===== config.mk =====
export PLATFORM = asap7
export DESIGN_NAME = rvv_backend_rs_credit_flat
export DESIGN_NICKNAME = d
export VERILOG_FILES = /design/src/rtl/rvv_backend_rs_credit_pkg.sv /design/src/rtl/rvv_backend_rs_credit_if.sv /design/src/rtl/rvv_backend_popcnt.sv /design/src/rtl/rvv_backend_rs_credit.sv /design/src/flat_wrapper.sv
export SDC_FILE = /design/constraint.sdc
export NUM_CORES = 1
export LEC_CHECK = 0
export ABC_AREA = 1
export BUFFER_PORTS_ARGS = -buffer_cell BUFx4_ASAP7_75t_R
export CAP_MARGIN = 30
export CORE_MARGIN = 0.75
export CORE_UTILIZATION = 40
export CORNER = TC
export DETAILED_ROUTE_END_ITERATION = 10
export PLACE_DENSITY = 0.76
export SETUP_SLACK_MARGIN = 50.0
export SLEW_MARGIN = 10
export SYNTH_ARGS = -nofsm -noshare
export SYNTH_HDL_FRONTEND = slang
export SYNTH_SLANG_ARGS = --single-unit

===== constraint.sdc =====
# times in ps, capacitances in fF
create_clock -name clk -period 560 [get_ports clk]
set_input_delay 112 -clock clk [delete_from_list [all_inputs] [get_ports clk]]
set_output_delay 112 -clock clk [all_outputs]
set_load 10 [all_outputs]

===== src/rtl/rvv_backend_rs_credit_pkg.sv =====
// rtl/rvv_backend_rs_credit_pkg.sv - shared constants for the RS credit controllers
package rvv_backend_rs_credit_pkg;

  localparam int NUM_DP_UOP      = 2;
  localparam int ALU_RS_DEPTH    = 8;
  localparam int PMTRDT_RS_DEPTH = 8;
  localparam int MUL_RS_DEPTH    = 8;
  localparam int DIV_RS_DEPTH    = 8;
  localparam int LSU_RS_DEPTH    = 8;

  typedef logic [0:0] rs_credit_state_t;

  localparam rs_credit_state_t ST_RUN   = 1'b0;
  localparam rs_credit_state_t ST_FLUSH = 1'b1;

endpackage


===== src/rtl/rvv_backend_rs_credit_if.sv =====
// rtl/rvv_backend_rs_credit_if.sv - dispatch/RS bundle seen by one RS credit controller
interface rvv_backend_rs_credit_if #(
  parameter int NUM_DP  = 2,
  parameter int NUM_RET = 2,
  parameter int DEPTH   = 8,
  parameter int CNT_W   = $clog2(DEPTH + 1)
);

  logic [NUM_DP-1:0]  uop_req;
  logic [NUM_DP-1:0]  rs_valid;
  logic [NUM_DP-1:0]  rs_ready;
  logic [NUM_RET-1:0] pop_valid;
  logic               flush;
  logic [CNT_W-1:0]   credit_cnt;
  logic               rs_full;
  logic               rs_empty;
  logic               err_protocol;

  modport master (
    output uop_req, rs_valid, pop_valid, flush,
    input  rs_ready, credit_cnt, rs_full, rs_empty, err_protocol
  );

  modport slave (
    input  uop_req, rs_valid, pop_valid, flush,
    output rs_ready, credit_cnt, rs_full, rs_empty, err_protocol
  );

endinterface


===== src/rtl/rvv_backend_popcnt.sv =====
// rtl/rvv_backend_popcnt.sv - combinational population count with caller-chosen result width
module rvv_backend_popcnt #(
  parameter int W     = 2,
  parameter int OUT_W = $clog2(W + 1)
) (
  input  logic [W-1:0]     bits_i,
  output logic [OUT_W-1:0] cnt_o
);

  always_comb begin
    cnt_o = '0;
    for (int k = 0; k < W; k++) begin
      cnt_o = cnt_o + OUT_W'(bits_i[k]);
    end
  end

endmodule


===== src/rtl/rvv_backend_rs_credit.sv =====
// rtl/rvv_backend_rs_credit.sv - free-entry credit tracker and per-slot ready generator for one RS
module rvv_backend_rs_credit
  import rvv_backend_rs_credit_pkg::*;
#(
  parameter int NUM_DP  = NUM_DP_UOP,
  parameter int NUM_RET = 2,
  parameter int DEPTH   = ALU_RS_DEPTH
) (
  input logic                    clk,
  input logic                    rst,
  rvv_backend_rs_credit_if.slave rs_if
);

  localparam int CNT_W = $clog2(DEPTH + 1);
  localparam int CW1   = CNT_W + 1;

  rs_credit_state_t state_q, state_d;
  logic [CNT_W-1:0] credit_q, credit_d;
  logic             err_q, err_d;

  logic [CW1-1:0]    prefix [NUM_DP];
  logic [NUM_DP-1:0] ready;
  logic [NUM_DP-1:0] acc;
  logic [CW1-1:0]    push_cnt;
  logic [CW1-1:0]    pop_cnt;
  logic [CW1-1:0]    next_w;
  logic              overflow;
  logic              bad_push;

  // Slot i needs one free entry beyond every lower-numbered request this cycle.
  assign prefix[0] = '0;
  for (genvar i = 1; i < NUM_DP; i++) begin : g_prefix
    rvv_backend_popcnt #(.W(i), .OUT_W(CW1)) u_prefix (
      .bits_i (rs_if.uop_req[i-1:0]),
      .cnt_o  (prefix[i])
    );
  end

  always_comb begin
    ready = '0;
    for (int i = 0; i < NUM_DP; i++) begin
      ready[i] = (state_q == ST_RUN) && !rs_if.flush && rs_if.uop_req[i] &&
                 ({1'b0, credit_q} > prefix[i]);
    end
  end

  assign acc      = rs_if.rs_valid & ready;
  assign bad_push = |(rs_if.rs_valid & ~ready);

  rvv_backend_popcnt #(.W(NUM_DP), .OUT_W(CW1)) u_push_cnt (
    .bits_i (acc),
    .cnt_o  (push_cnt)
  );

  rvv_backend_popcnt #(.W(NUM_RET), .OUT_W(CW1)) u_pop_cnt (
    .bits_i (rs_if.pop_valid),
    .cnt_o  (pop_cnt)
  );

  // Accepted pushes never exceed credit_q, so only the return side can leave range.
  assign next_w   = {1'b0, credit_q} - push_cnt + pop_cnt;
  assign overflow = next_w > CW1'(DEPTH);

  always_comb begin
    state_d  = state_q;
    credit_d = credit_q;
    err_d    = err_q;
    case (state_q)
      ST_RUN: begin
        if (rs_if.flush) begin
          state_d  = ST_FLUSH;
          credit_d = CNT_W'(DEPTH);
        end else begin
          credit_d = overflow ? CNT_W'(DEPTH) : next_w[CNT_W-1:0];
          if (bad_push || overflow) begin
            err_d = 1'b1;
          end
        end
      end
      default: begin
        credit_d = CNT_W'(DEPTH);
        if (!rs_if.flush) begin
          state_d = ST_RUN;
        end
      end
    endcase
  end

  always_ff @(posedge clk) begin
    if (rst) begin
      state_q  <= ST_RUN;
      credit_q <= CNT_W'(DEPTH);
      err_q    <= 1'b0;
    end else begin
      state_q  <= state_d;
      credit_q <= credit_d;
      err_q    <= err_d;
    end
  end

  assign rs_if.rs_ready     = ready;
  assign rs_if.credit_cnt   = credit_q;
  assign rs_if.rs_full      = (credit_q == '0);
  assign rs_if.rs_empty     = (credit_q == CNT_W'(DEPTH));
  assign rs_if.err_protocol = err_q;

endmodule


===== src/flat_wrapper.sv =====
// flat-port wrapper written by rule: the top's interface ports become plain ports
module rvv_backend_rs_credit_flat import rvv_backend_rs_credit_pkg::*;
#(
  parameter int NUM_DP  = NUM_DP_UOP,
  parameter int NUM_RET = 2,
  parameter int DEPTH   = ALU_RS_DEPTH
)
  (clk, rst, rs_if_uop_req, rs_if_rs_valid, rs_if_pop_valid, rs_if_flush, rs_if_rs_ready, rs_if_credit_cnt, rs_if_rs_full, rs_if_rs_empty, rs_if_err_protocol);
  rvv_backend_rs_credit_if #(.NUM_DP(NUM_DP), .NUM_RET(NUM_RET), .DEPTH(DEPTH)) rs_if_i ();
  input logic clk;
  input logic rst;
  input wire logic [$bits(rs_if_i.uop_req)-1:0] rs_if_uop_req;
  input wire logic [$bits(rs_if_i.rs_valid)-1:0] rs_if_rs_valid;
  input wire logic [$bits(rs_if_i.pop_valid)-1:0] rs_if_pop_valid;
  input wire logic [$bits(rs_if_i.flush)-1:0] rs_if_flush;
  output wire logic [$bits(rs_if_i.rs_ready)-1:0] rs_if_rs_ready;
  output wire logic [$bits(rs_if_i.credit_cnt)-1:0] rs_if_credit_cnt;
  output wire logic [$bits(rs_if_i.rs_full)-1:0] rs_if_rs_full;
  output wire logic [$bits(rs_if_i.rs_empty)-1:0] rs_if_rs_empty;
  output wire logic [$bits(rs_if_i.err_protocol)-1:0] rs_if_err_protocol;
  assign rs_if_i.uop_req = rs_if_uop_req;
  assign rs_if_i.rs_valid = rs_if_rs_valid;
  assign rs_if_i.pop_valid = rs_if_pop_valid;
  assign rs_if_i.flush = rs_if_flush;
  assign rs_if_rs_ready = rs_if_i.rs_ready;
  assign rs_if_credit_cnt = rs_if_i.credit_cnt;
  assign rs_if_rs_full = rs_if_i.rs_full;
  assign rs_if_rs_empty = rs_if_i.rs_empty;
  assign rs_if_err_protocol = rs_if_i.err_protocol;
  rvv_backend_rs_credit #(.NUM_DP(NUM_DP), .NUM_RET(NUM_RET), .DEPTH(DEPTH)) u_core (.clk(clk), .rst(rst), .rs_if(rs_if_i));
endmodule

==> summary.md, run 1 <==
| Metric | Value |
|---|---|
| Maximum vdd drop | 1.01 mV |
| Final Hold Vio Count | 0 |
| Top cells by area, synth | DFFHQNx1 (24%), NOR2x1 (13%), NAND2x1 (9.5%) |
| Final WL | 141 um |
| CP bufs+invs | 5 |
| Yosys reg bits | 6 |
| Lkg Pwr | 12.8 nW |
| Critical path cell sequence | BUFx4f, NOR2x2, NAND2x1, AOI21x1, AND2x2, FAx1, FAx1, INVx1, NAND2x1, INVx1, FAx1, BUFx3, NAND2x2, AOI21x1, OAI21x1, BUFx3, OAI21x1, NAND2x1 |
| Post-layout util | 0.696 |
| Slew Viols, Final | 0 |
| Commonest non-fill, non-tap cell in the layout | BUFx4 |
| Fmax | 2000 MHz |
| Iter 0 DRT Violations | 2 |
| CTS tree | done |
| Rel. slew slack | 0.638 |
| Max clock buf depth | 2 |
| Worst hold stages | 3 |
| Fillers | 101 |
| Num CTS Buffers | 3 |
| Total power | 0.0000492 W |
| RD Place Congestion | 0.461 |
| Crit end category | flip-flop |
| Sink Count | 6 |
| Data arrival, critical path | 523 ps |
| Hold Crit Class | flip-flop to flip-flop |
| Die H | 5.79 um |
| Layout cell share with drive strength beyond 1 | 0.570 |
| Top cell type's share of synthesized area | 0.237 |
| Crit Path Class | primary input to flip-flop |
| Vias | 576 |
| Largest net degree at the start of global routing | 7 |
| Count of warnings emitted by yosys | 1 |
| IO buf count | 17 |
| Reg2reg path depth | 17 |
| Final HPWL DP | 113 um |
| Synthesized Nets | 77 |
| Placed insts | 113 |
| Initial Util | 0.427 |
| Vias in the first global route | 617 |
| DRC Markers | 0 |
| Core area | 17.3 um^2 |
| Startpoint of the worst hold path | u_core.rs_if.err_protocol$_SDFFE_PP0P_ |
| Rows | 15 |
| Root buffer cell | BUFx2 |
| Area Growth Syn to Fin | 63.1% |
| Tmin final | 500 ps |
| WP data required | 584 ps |
| R2R Path End | u_core.rs_if.err_protocol$_SDFFE_PP0P_ |
| Outcome | complete, no violations |
| Clock Latency Late Sink | 37 ps |
| First-pass GRT wire length | 246 um |
| Commonest non-fill, non-tap cells in the layout | BUFx4 (15), BUFx3 (14), INVx1 (13), NOR2x1 (7) |
| CTS H-tree depth | 1 |
| # hold bufs at CTS | 0 |
| Die X | 5.79 um |
| Distinct cells, synth | 18 |
| Dpl cell area | 10.2 um^2 |
| GRT Overall Usage | 0.0567 |
| Final Skew | 2.77 ps |
| WHS Endpoint | u_core.rs_if.err_protocol$_SDFFE_PP0P_ |
| N_diodes | 0 |
| Fin crit share | 0.892 |
| Mean Syn Cell Area | 0.113 um^2 |
| CP Max Fanout | 2 |
| Clock Pin Slew Worst Setup and Hold Paths | 15 ps |
| Maximum Capacitance Violations | 0 |
| Power Dens Cells | 4090 nW/um^2 |
| CP max-delay cell | FAx1 |
| Via density | 4.43 |
| R2r startpoint | u_core.rs_if.credit_cnt[2]$_SDFF_PP0_ |
| Die Footprint | 33.6 um^2 |
| Synthesized area | 7.38 um^2 |
| Top cell family by delay on the critical path | adder cells |
| Drt first pass iters | 2 |
| Seq/Total Area, Yosys | 0.237 |
| Final nets | 113 |
| Wire per inst | 1.08 um |
| ANT nets after route | 0 |
| Crit path largest cell delay | 65 ps |
| Final Instance Count excl. Fillers | 130 |
| Cells after Synth | 65 |
| RSZ-0062 raised after global routing | yes |
| Final Instance Area | 12.0 um^2 |
| Slew @ Worst Pin | 116 ps |
| Worst R2R Setup Slack | 61 ps |
| Congestion Overflow GR | 0 |
| Final setup vio count | 0 |
| Number of top-level pins | 18 |
| Synth area leader | DFFHQNx1 |
| Crit path launch type | primary input |
stage by stage:
stage / setup WS [ps] / TNS (ps) / hold WS, ps
3_3_place_gp: 0.715 / 0 / 68.0
4_1_cts: 54.9 / 0 / 67.5
2_1_floorplan: -10.6 / -45.0 / 81.6
6_report: 60.5 / 0 / 67.8
5_1_grt: 38.9 / 0 / 71.8
3_5_place_dp: -5.69 / -18.6 / 67.2
cell families (layout without fill, tap and decap cells):
| kind of cell | Yosys count | count (layout) | share of synthesized area |
|---|---|---|---|
| AO/OA/AOI/OAI | 7 | 7 | 0.111 |
| XOR/XNOR | 4 | 4 | 0.0870 |
| buffers and inverters | 16 | 51 | 0.119 |
| flip-flops | 6 | 6 | 0.237 |
| AND/OR/NAND/NOR | 29 | 29 | 0.364 |
| adder cells (fa/ha/maj) | 3 | 3 | 0.0830 |
Yosys cell counts, drive strengths merged:
master and count:
OR2 1, AND4 1, AOI21 2, AND3 2
BUF 1, XOR2 3, NOR2 11, NAND2 9
OAI21 5, INV 15, NAND3 1, FA 3
XNOR2 1, AND2 4, DFFHQN 6
where the power goes:
part	internal (W)	switching (W)	total (W)
Clock	0.00000716	0.00000482	0.0000120
Combinational	0.0000101	0.0000129	0.0000230
Sequential	0.0000137	0.000000544	0.0000142
Total	0.0000309	0.0000183	0.0000492
area by class of cell:
class / instances / area, um^2 / share of cell area
multi-input cells: 43 / 5.22 / 0.434
flip-flops and latches: 6 / 1.78 / 0.148
inverters: 15 / 0.729 / 0.0606
well taps: 30 / 0.875 / 0.0727
repair buffers: 32 / 3.13 / 0.261
clock buffers: 4 / 0.292 / 0.0242
worst register-to-register path: stages, from the launching register on:
cell and delay (ps):
DFFHQNx2 78, NAND2x2 28, NOR2x2 21, NOR2x2 14, AND2x4 21, FAx1 63, FAx1 45, INVx1 21
NAND2x1 19, INVx1 14, FAx1 44, BUFx3 27, NAND2x2 12, AOI21x1 15, OAI21x1 20, BUFx3 22
OAI21x1 10, NAND2x1 14
state kept, by name (all words and copies together) (netlist names):
| register | cells |
|---|---|
| u_core.rs_if.credit_cnt | 4 |
| u_core.rs_if.err_protocol | 1 |
| u_core.state_q | 1 |
timing repair:
item,CTS,global route
pin swaps,2,9
setup endpoints to repair,5,5
resized for setup,0,8
setup buffers,3,10
metal layers:
| metal | vias to the layer above | wire (um) | track usage | share of wire |
|---|---|---|---|---|
| M5 | 0 | 4 | 0.0276 | 0.028 |
| M6 | 0 | 0 | 0 | 0 |
| M1 | 254 | - | - | - |
| M3 | 26 | 73 | 0.112 | 0.52 |
| M7 | - | 0 | 0 | 0 |
| M4 | 8 | 8 | 0.0164 | 0.057 |
| M2 | 288 | 54 | 0.121 | 0.38 |
worst max-delay path by stage:
| stage | startpoint | endpoint | cells after the start | slack [ps] |
|---|---|---|---|---|
| finish | rs_if_flush | u_core.rs_if.err_protocol$_SDFFE_PP0P_ | 18 | 60 |
| CTS | u_core.rs_if.credit_cnt[1]$_SDFF_PP0_ | u_core.rs_if.credit_cnt[0]$_SDFF_PP0_ | 17 | 55 |
| detailed placement | rs_if_flush | u_core.rs_if.credit_cnt[0]$_SDFF_PP0_ | 17 | -6 |
| floorplan | rs_if_flush | u_core.rs_if.credit_cnt[3]$_SDFF_PP1_ | 15 | -11 |
| global placement | rs_if_flush | u_core.rs_if.credit_cnt[0]$_SDFF_PP0_ | 17 | 0.7 |
| global route | rs_if_flush | u_core.rs_if.credit_cnt[0]$_SDFF_PP0_ | 18 | 39 |
Power figures use the tool's default switching activity.
==> run 2, diff against run 1 <==
--- a/config.mk
+++ b/config.mk
@@ -8,7 +8,6 @@
 export ABC_AREA = 1
 export BUFFER_PORTS_ARGS = -buffer_cell BUFx4_ASAP7_75t_R
 export CAP_MARGIN = 30
-export CORE_MARGIN = 0.75
 export CORE_UTILIZATION = 40
 export CORNER = TC
 export DETAILED_ROUTE_END_ITERATION = 10
==> run 2 against run 1 <==
Die area is 18% higher; worst hold slack improved by 1.5 ps; via count increased by 3.0%; final cell count fell by 1.5%; non-clock buffer count decreased by 2; final area down 2.7%; sequential power is essentially flat; sequential cell count unchanged; count of clock-buffer cells in the layout unchanged; highest routed layer unchanged.
==> summary.md, run 2 (synthesis gave the netlist of run 1 again) <==
| Metric | Value |
|---|---|
| Sw Ratio | 0.371 |
| Fin crit share | 0.894 |
| Rel. slew slack | 0.737 |
| Root buffer cell | BUFx2 |
| CTS tree | done |
| Footprint of the multi-input gates | 4.99 um^2 |
| Fmax | 2000 MHz |
| Sink Count | 6 |
| Slew @ Worst Pin | 84.1 ps |
| Hold_ws | 69.2 ps |
| Drt first pass iters | 2 |
| IO buf count | 17 |
| Die Footprint | 39.6 um^2 |
| Int Pwr | 0.0000300 W |
| Rows | 15 |
| WP data required | 588 ps |
| Max clock buf depth | 2 |
| Lkg Pwr | 12.2 nW |
| Crit path largest cell delay | 65 ps |
| Final Skew | 1.97 ps |
| Critical path cell sequence | BUFx12f, NOR2x2, NAND2x1, NOR2x2, AND2x2, FAx1, FAx1, INVx1, NAND2x1, INVx1, FAx1, NAND2x1, AOI21x1, OAI21x1, INVx2, NAND2x2, NOR2x1 |
| CP max-delay cell | FAx1 |
| Crit path launch type | primary input |
| ANT nets after route | 0 |
| Reg area | 1.78 um^2 |
| Die H | 6.29 um |
| Number of top-level pins | 18 |
| Maximum Capacitance Violations | 0 |
| Power Dens Cells | 4070 nW/um^2 |
| Clk pwr share | 0.257 |
| First-pass GRT wire length | 229 um |
| Total Negative Setup Slacks | 0 ps |
| Max reg flops | 4 |
| Iter 0 DRT Violations | 1 |
| CTS H-tree depth | 1 |
| CP Max Fanout | 3 |
| P_sw | 0.0000177 W |
| Logic pwr share | 0.446 |
| Final setup vio count | 0 |
| Vias | 593 |
| Maximum vdd drop | 1.07 mV |
| Sequential power share | 0.297 |
| Area Growth Syn to Fin | 58.7% |
| Congestion Overflow GR | 0 |
| Clock Latency Late Sink | 37 ps |
| Hold Crit Class | flip-flop to flip-flop |
| Final Instance Count excl. Fillers | 128 |
| Final HPWL DP | 116 um |
| N_diodes | 0 |
| Final Hold Vio Count | 0 |
| GRT Overall Usage | 0.0447 |
| Data arrival, critical path | 529 ps |
| Layout cell share with drive strength beyond 1 | 0.531 |
| Outcome | complete, no violations |
| Via density | 4.63 |
| Slew Viols, Final | 0 |
| Commonest non-fill, non-tap cells in the layout | BUFx4 (15), INVx1 (13), BUFx3 (13), NOR2x1 (8), NAND2x1 (7) |
| Largest net degree at the start of global routing | 7 |
| Wire per inst | 1.14 um |
| Tmin final | 501 ps |
| Final nets | 111 |
| Core area | 17.3 um^2 |
| Fillers | 92 |
| RD Place Congestion | 0.461 |
| Vias in the first global route | 582 |
| Num CTS Buffers | 3 |
| DRC Markers | 0 |
| Crit end category | flip-flop |
| RSZ-0062 raised after global routing | yes |
| Commonest non-fill, non-tap cell in the layout | BUFx4 |
| Clock Pin Slew Worst Setup and Hold Paths | 15 ps |
| Crit Path Class | primary input to flip-flop |
| Initial Util | 0.427 |
| Placed insts | 113 |
| Die X | 6.29 um |
| Final WL | 146 um |
==> run 2: cell types whose count changed in the layout (fill, tap and decap cells not counted), sizes merged <==
cell,previous run,this run
BUF,36,34
==> run 2: routing by layer <==
layer / GRT usage / vias to the layer above / wire, um
M1: - / 250 / -
M2: 0.0906 / 311 / 60
M3: 0.0860 / 22 / 73
M4: 0.0124 / 10 / 6
M5: 0.0295 / 0 / 6
M6: 0 / 0 / 0
M7: 0 / - / 0
==> run 2: final cells by class <==
cell class                 count  area share
inverter                      15      0.0623
clock buffer                   4      0.0249
tap                           30      0.0747
timing repair buffer          30       0.260
sequential                     6       0.152
multi-input combinational     43       0.426
==> run 2: power groups by stage <==
stage | clock network (W) | registers, W | logic (W)
global placement | 0 | 0.0000146 | 0.0000191
detailed placement | 0 | 0.0000146 | 0.0000192
finish | 0.0000123 | 0.0000142 | 0.0000213
global route | 0.0000130 | 0.0000142 | 0.0000220
floorplan | 0 | 0.0000144 | 0.0000147
CTS | 0.0000124 | 0.0000143 | 0.0000196
==> run 2: path summary, 6_finish.rpt <==
check	from	end	slack, ps	cells after the start
worst max register to register	u_core.rs_if.credit_cnt[1]$_SDFF_PP0_	u_core.rs_if.credit_cnt[0]$_SDFF_PP0_	63	16
worst max-delay path	rs_if_flush	u_core.rs_if.credit_cnt[0]$_SDFF_PP0_	59	17
worst min register to register	u_core.rs_if.err_protocol$_SDFFE_PP0P_	u_core.rs_if.err_protocol$_SDFFE_PP0P_	69	3
worst min-delay path	u_core.rs_if.err_protocol$_SDFFE_PP0P_	u_core.rs_if.err_protocol$_SDFFE_PP0P_	69	3
==> run 2: worst max-delay path: cells and delay by family <==
family	cells	cell delay, ps
adder cells (fa/ha/maj)	3	169
AND/OR/NAND/NOR	8	143
buffers and inverters	4	65
AO/OA/AOI/OAI	2	37
==> run 2: metrics by stage <==
stage / total power (W) / setup slack [ps] / instance area (um^2) / utilization
after global routing: 0.0000492 / 40.7 / 11.7 / 0.678
after detailed placement: 0.0000338 / -0.610 / 10.2 / 0.591
after global placement: 0.0000337 / 0.487 / 10.2 / 0.591
after CTS: 0.0000462 / 57.4 / 10.7 / 0.618
final: 0.0000477 / 59.2 / 11.7 / 0.678
after floorplan: 0.0000290 / -10.6 / 7.57 / -
==> run 2: what timing repair did <==
item                                    CTS  global route
setup buffers                             2             9
resized for setup                         0             6
pin swaps                                 1             9
gates cloned                              0             0
endpoints found under the setup margin    5             4
hold buffers                              0             0
==> run 3, diff against run 2 <==
--- a/config.mk
+++ b/config.mk
@@ -8,10 +8,11 @@
 export ABC_AREA = 1
 export BUFFER_PORTS_ARGS = -buffer_cell BUFx4_ASAP7_75t_R
 export CAP_MARGIN = 30
-export CORE_UTILIZATION = 40
+export CORE_AREA = 1 1 5.1 5.3
 export CORNER = TC
 export DETAILED_ROUTE_END_ITERATION = 10
-export PLACE_DENSITY = 0.76
+export DIE_AREA = 0 0 6.1 6.3
+export PLACE_DENSITY = 0.82
 export SETUP_SLACK_MARGIN = 50.0
 export SLEW_MARGIN = 10
 export SYNTH_ARGS = -nofsm -noshare
==> run 3 against run 2 <==
Sequential share of layout area about the same; critical path type unchanged; sequential cell count unchanged; critical path depth decreased by 1; critical endpoint unchanged.
==> summary.md, run 3 (synthesis gave the netlist of run 1 again) <==
| Metric | Value |
|---|---|
| Crit end category | flip-flop |
| Vias | 596 |
| CTS tree | done |
| Rel. slew slack | 0.732 |
| Fillers | 91 |
| Worst R2R Setup Slack | 62 ps |
| Largest net degree at the start of global routing | 7 |
| Die X | 6.10 um |
| Tmin final | 501 ps |
| Core area | 16.4 um^2 |
| R2r startpoint | u_core.rs_if.credit_cnt[2]$_SDFF_PP0_ |
| Via density | 4.69 |
| Critical path cell sequence | BUFx4f, OR2x2, AOI21x1, AND2x2, FAx1, FAx1, INVx1, NAND2x1, INVx2, FAx1, NAND2x1, AOI21x1, OAI21x1, INVx2, NAND2x2, NOR2x1 |
| Final Skew | 2.93 ps |
| Maximum vdd drop | 1.00 mV |
| Top Usage Layer GRT | M2 |
| Clock Latency Late Sink | 38 ps |
| Clock Pin Slew Worst Setup and Hold Paths | 16 ps |
| Die H | 6.30 um |
| Number of top-level pins | 18 |
| Final Hold Vio Count | 0 |
| Num CTS Buffers | 3 |
| Slew Viols, Final | 0 |
| CP dominant cell by count | FAx1 |
| Congestion Overflow GR | 0 |
| Sink Count | 6 |
| Lkg Pwr | 12.3 nW |
| Root buffer cell | BUFx2 |
| Fmax | 2000 MHz |
| IO buf count | 17 |
| GRT Overall Usage | 0.0473 |
| Final HPWL DP | 115 um |
| Die Footprint | 38.4 um^2 |
| First-pass GRT wire length | 221 um |
| ANT nets after route | 0 |
| CP Launch Point | rs_if_uop_req[0] |
| Crit path largest cell delay | 66 ps |
| Crit path launch type | primary input |
| Vias in the first global route | 536 |
| Final setup vio count | 0 |
| # hold bufs at CTS | 0 |
| GR M3 Demand/Resource | 0.0895 |
| N_diodes | 0 |
| Reg area | 1.78 um^2 |
| CP max-delay cell | FAx1 |
| Iter 0 DRT Violations | 5 |
| M4 Usage GRT | 0.0229 |
| Post-layout util | 0.713 |
| Initial Util | 0.450 |
| Total power | 0.0000477 W |
| Crit Path Class | primary input to flip-flop |
| Area Growth Syn to Fin | 58.5% |
| Commonest non-fill, non-tap cells in the layout | BUFx4 (15), INVx1 (12), BUFx3 (12), NOR2x1 (8), NAND2x1 (6) |
| Slew @ Worst Pin | 85.6 ps |
| Hold Crit Class | flip-flop to flip-flop |
| Commonest non-fill, non-tap cell in the layout | BUFx4 |
| Rows | 15 |
| Max reg flops | 4 |
| CP Max Fanout | 3 |
| Layout cell share with drive strength beyond 1 | 0.546 |
| RD Place Congestion | 0.461 |
| Drt first pass iters | 2 |
| WP data required | 587 ps |
| Max clock buf depth | 2 |
| Maximum Capacitance Violations | 0 |
| M2 Usage GRT | 0.0913 |
| DRC Markers | 0 |
| Fin crit share | 0.894 |
| Wire per inst | 1.16 um |
| Final WL | 147 um |
| Power Dens Cells | 4080 nW/um^2 |
| RSZ-0062 raised after global routing | yes |
| Footprint of the multi-input gates | 5.04 um^2 |
| Data arrival, critical path | 528 ps |
| Final nets | 110 |
| Startpoint of the worst hold path | u_core.rs_if.err_protocol$_SDFFE_PP0P_ |
| CTS H-tree depth | 1 |
| Outcome | complete, no violations |
run 3: cell types whose count changed in the layout (fill, tap and decap cells not counted):
cell / change
BUFx3: -1
INVx1: -1
INVx2: +1
NAND2x1: -1
NAND2x2: +1
run 3: critical path: cells and delay by family:
kind	cells	cell delay, ps
fa+ha+maj	3	171
simple gates	6	125
buf+inv	4	64
compound gates	3	54
run 3: cell type report:
cell class	instances	share of cell area
multi-input cells	43	0.431
repair buffers	29	0.253
flip-flops and latches	6	0.152
well taps	30	0.0748
inverters	15	0.0636
clock buffers	4	0.0249
run 3: metal layers:
layer / share of wire / up-vias / wire [um]
M1: - / 248 / -
M2: 0.35 / 304 / 52
M3: 0.49 / 33 / 72
M4: 0.095 / 11 / 14
M5: 0.048 / 0 / 7
M6: 0 / 0 / 0
M7: 0 / - / 0
run 3: per-stage QoR:
step	cell area [um^2]	setup slack, ps	instances	hold WS [ps]	TNS (ps)
floorplan	7.57	-10.6	65	81.6	-45.0
global placement	10.3	25.3	114	67.6	0
detailed placement	10.3	25.8	114	68.5	0
CTS	10.6	59.0	118	68.3	0
global route	11.7	35.8	127	71.3	0
finish	11.7	59.3	127	67.6	0
run 3: path summary, 6_finish.rpt:
path                                                  to  depth (start not counted)
hold / removal    u_core.rs_if.err_protocol$_SDFFE_PP0P_                          3
hold reg to reg   u_core.rs_if.err_protocol$_SDFFE_PP0P_                          3
setup / recovery   u_core.rs_if.credit_cnt[0]$_SDFF_PP0_                         16
setup reg to reg   u_core.rs_if.credit_cnt[0]$_SDFF_PP0_                         16
run 3: power by group:
group | switching (W) | leakage (nW) | total (W) | internal [W]
registers | 0.000000660 | 1.43 | 0.0000143 | 0.0000137
clock network | 0.00000512 | 0.273 | 0.0000123 | 0.00000716
logic | 0.0000120 | 10.6 | 0.0000211 | 0.00000904
total | 0.0000178 | 12.3 | 0.0000477 | 0.0000299
run 3: timing repair:
action,CTS,global route
setup buffers,0,9
resized for setup,0,8
endpoints found under the setup margin,0,5
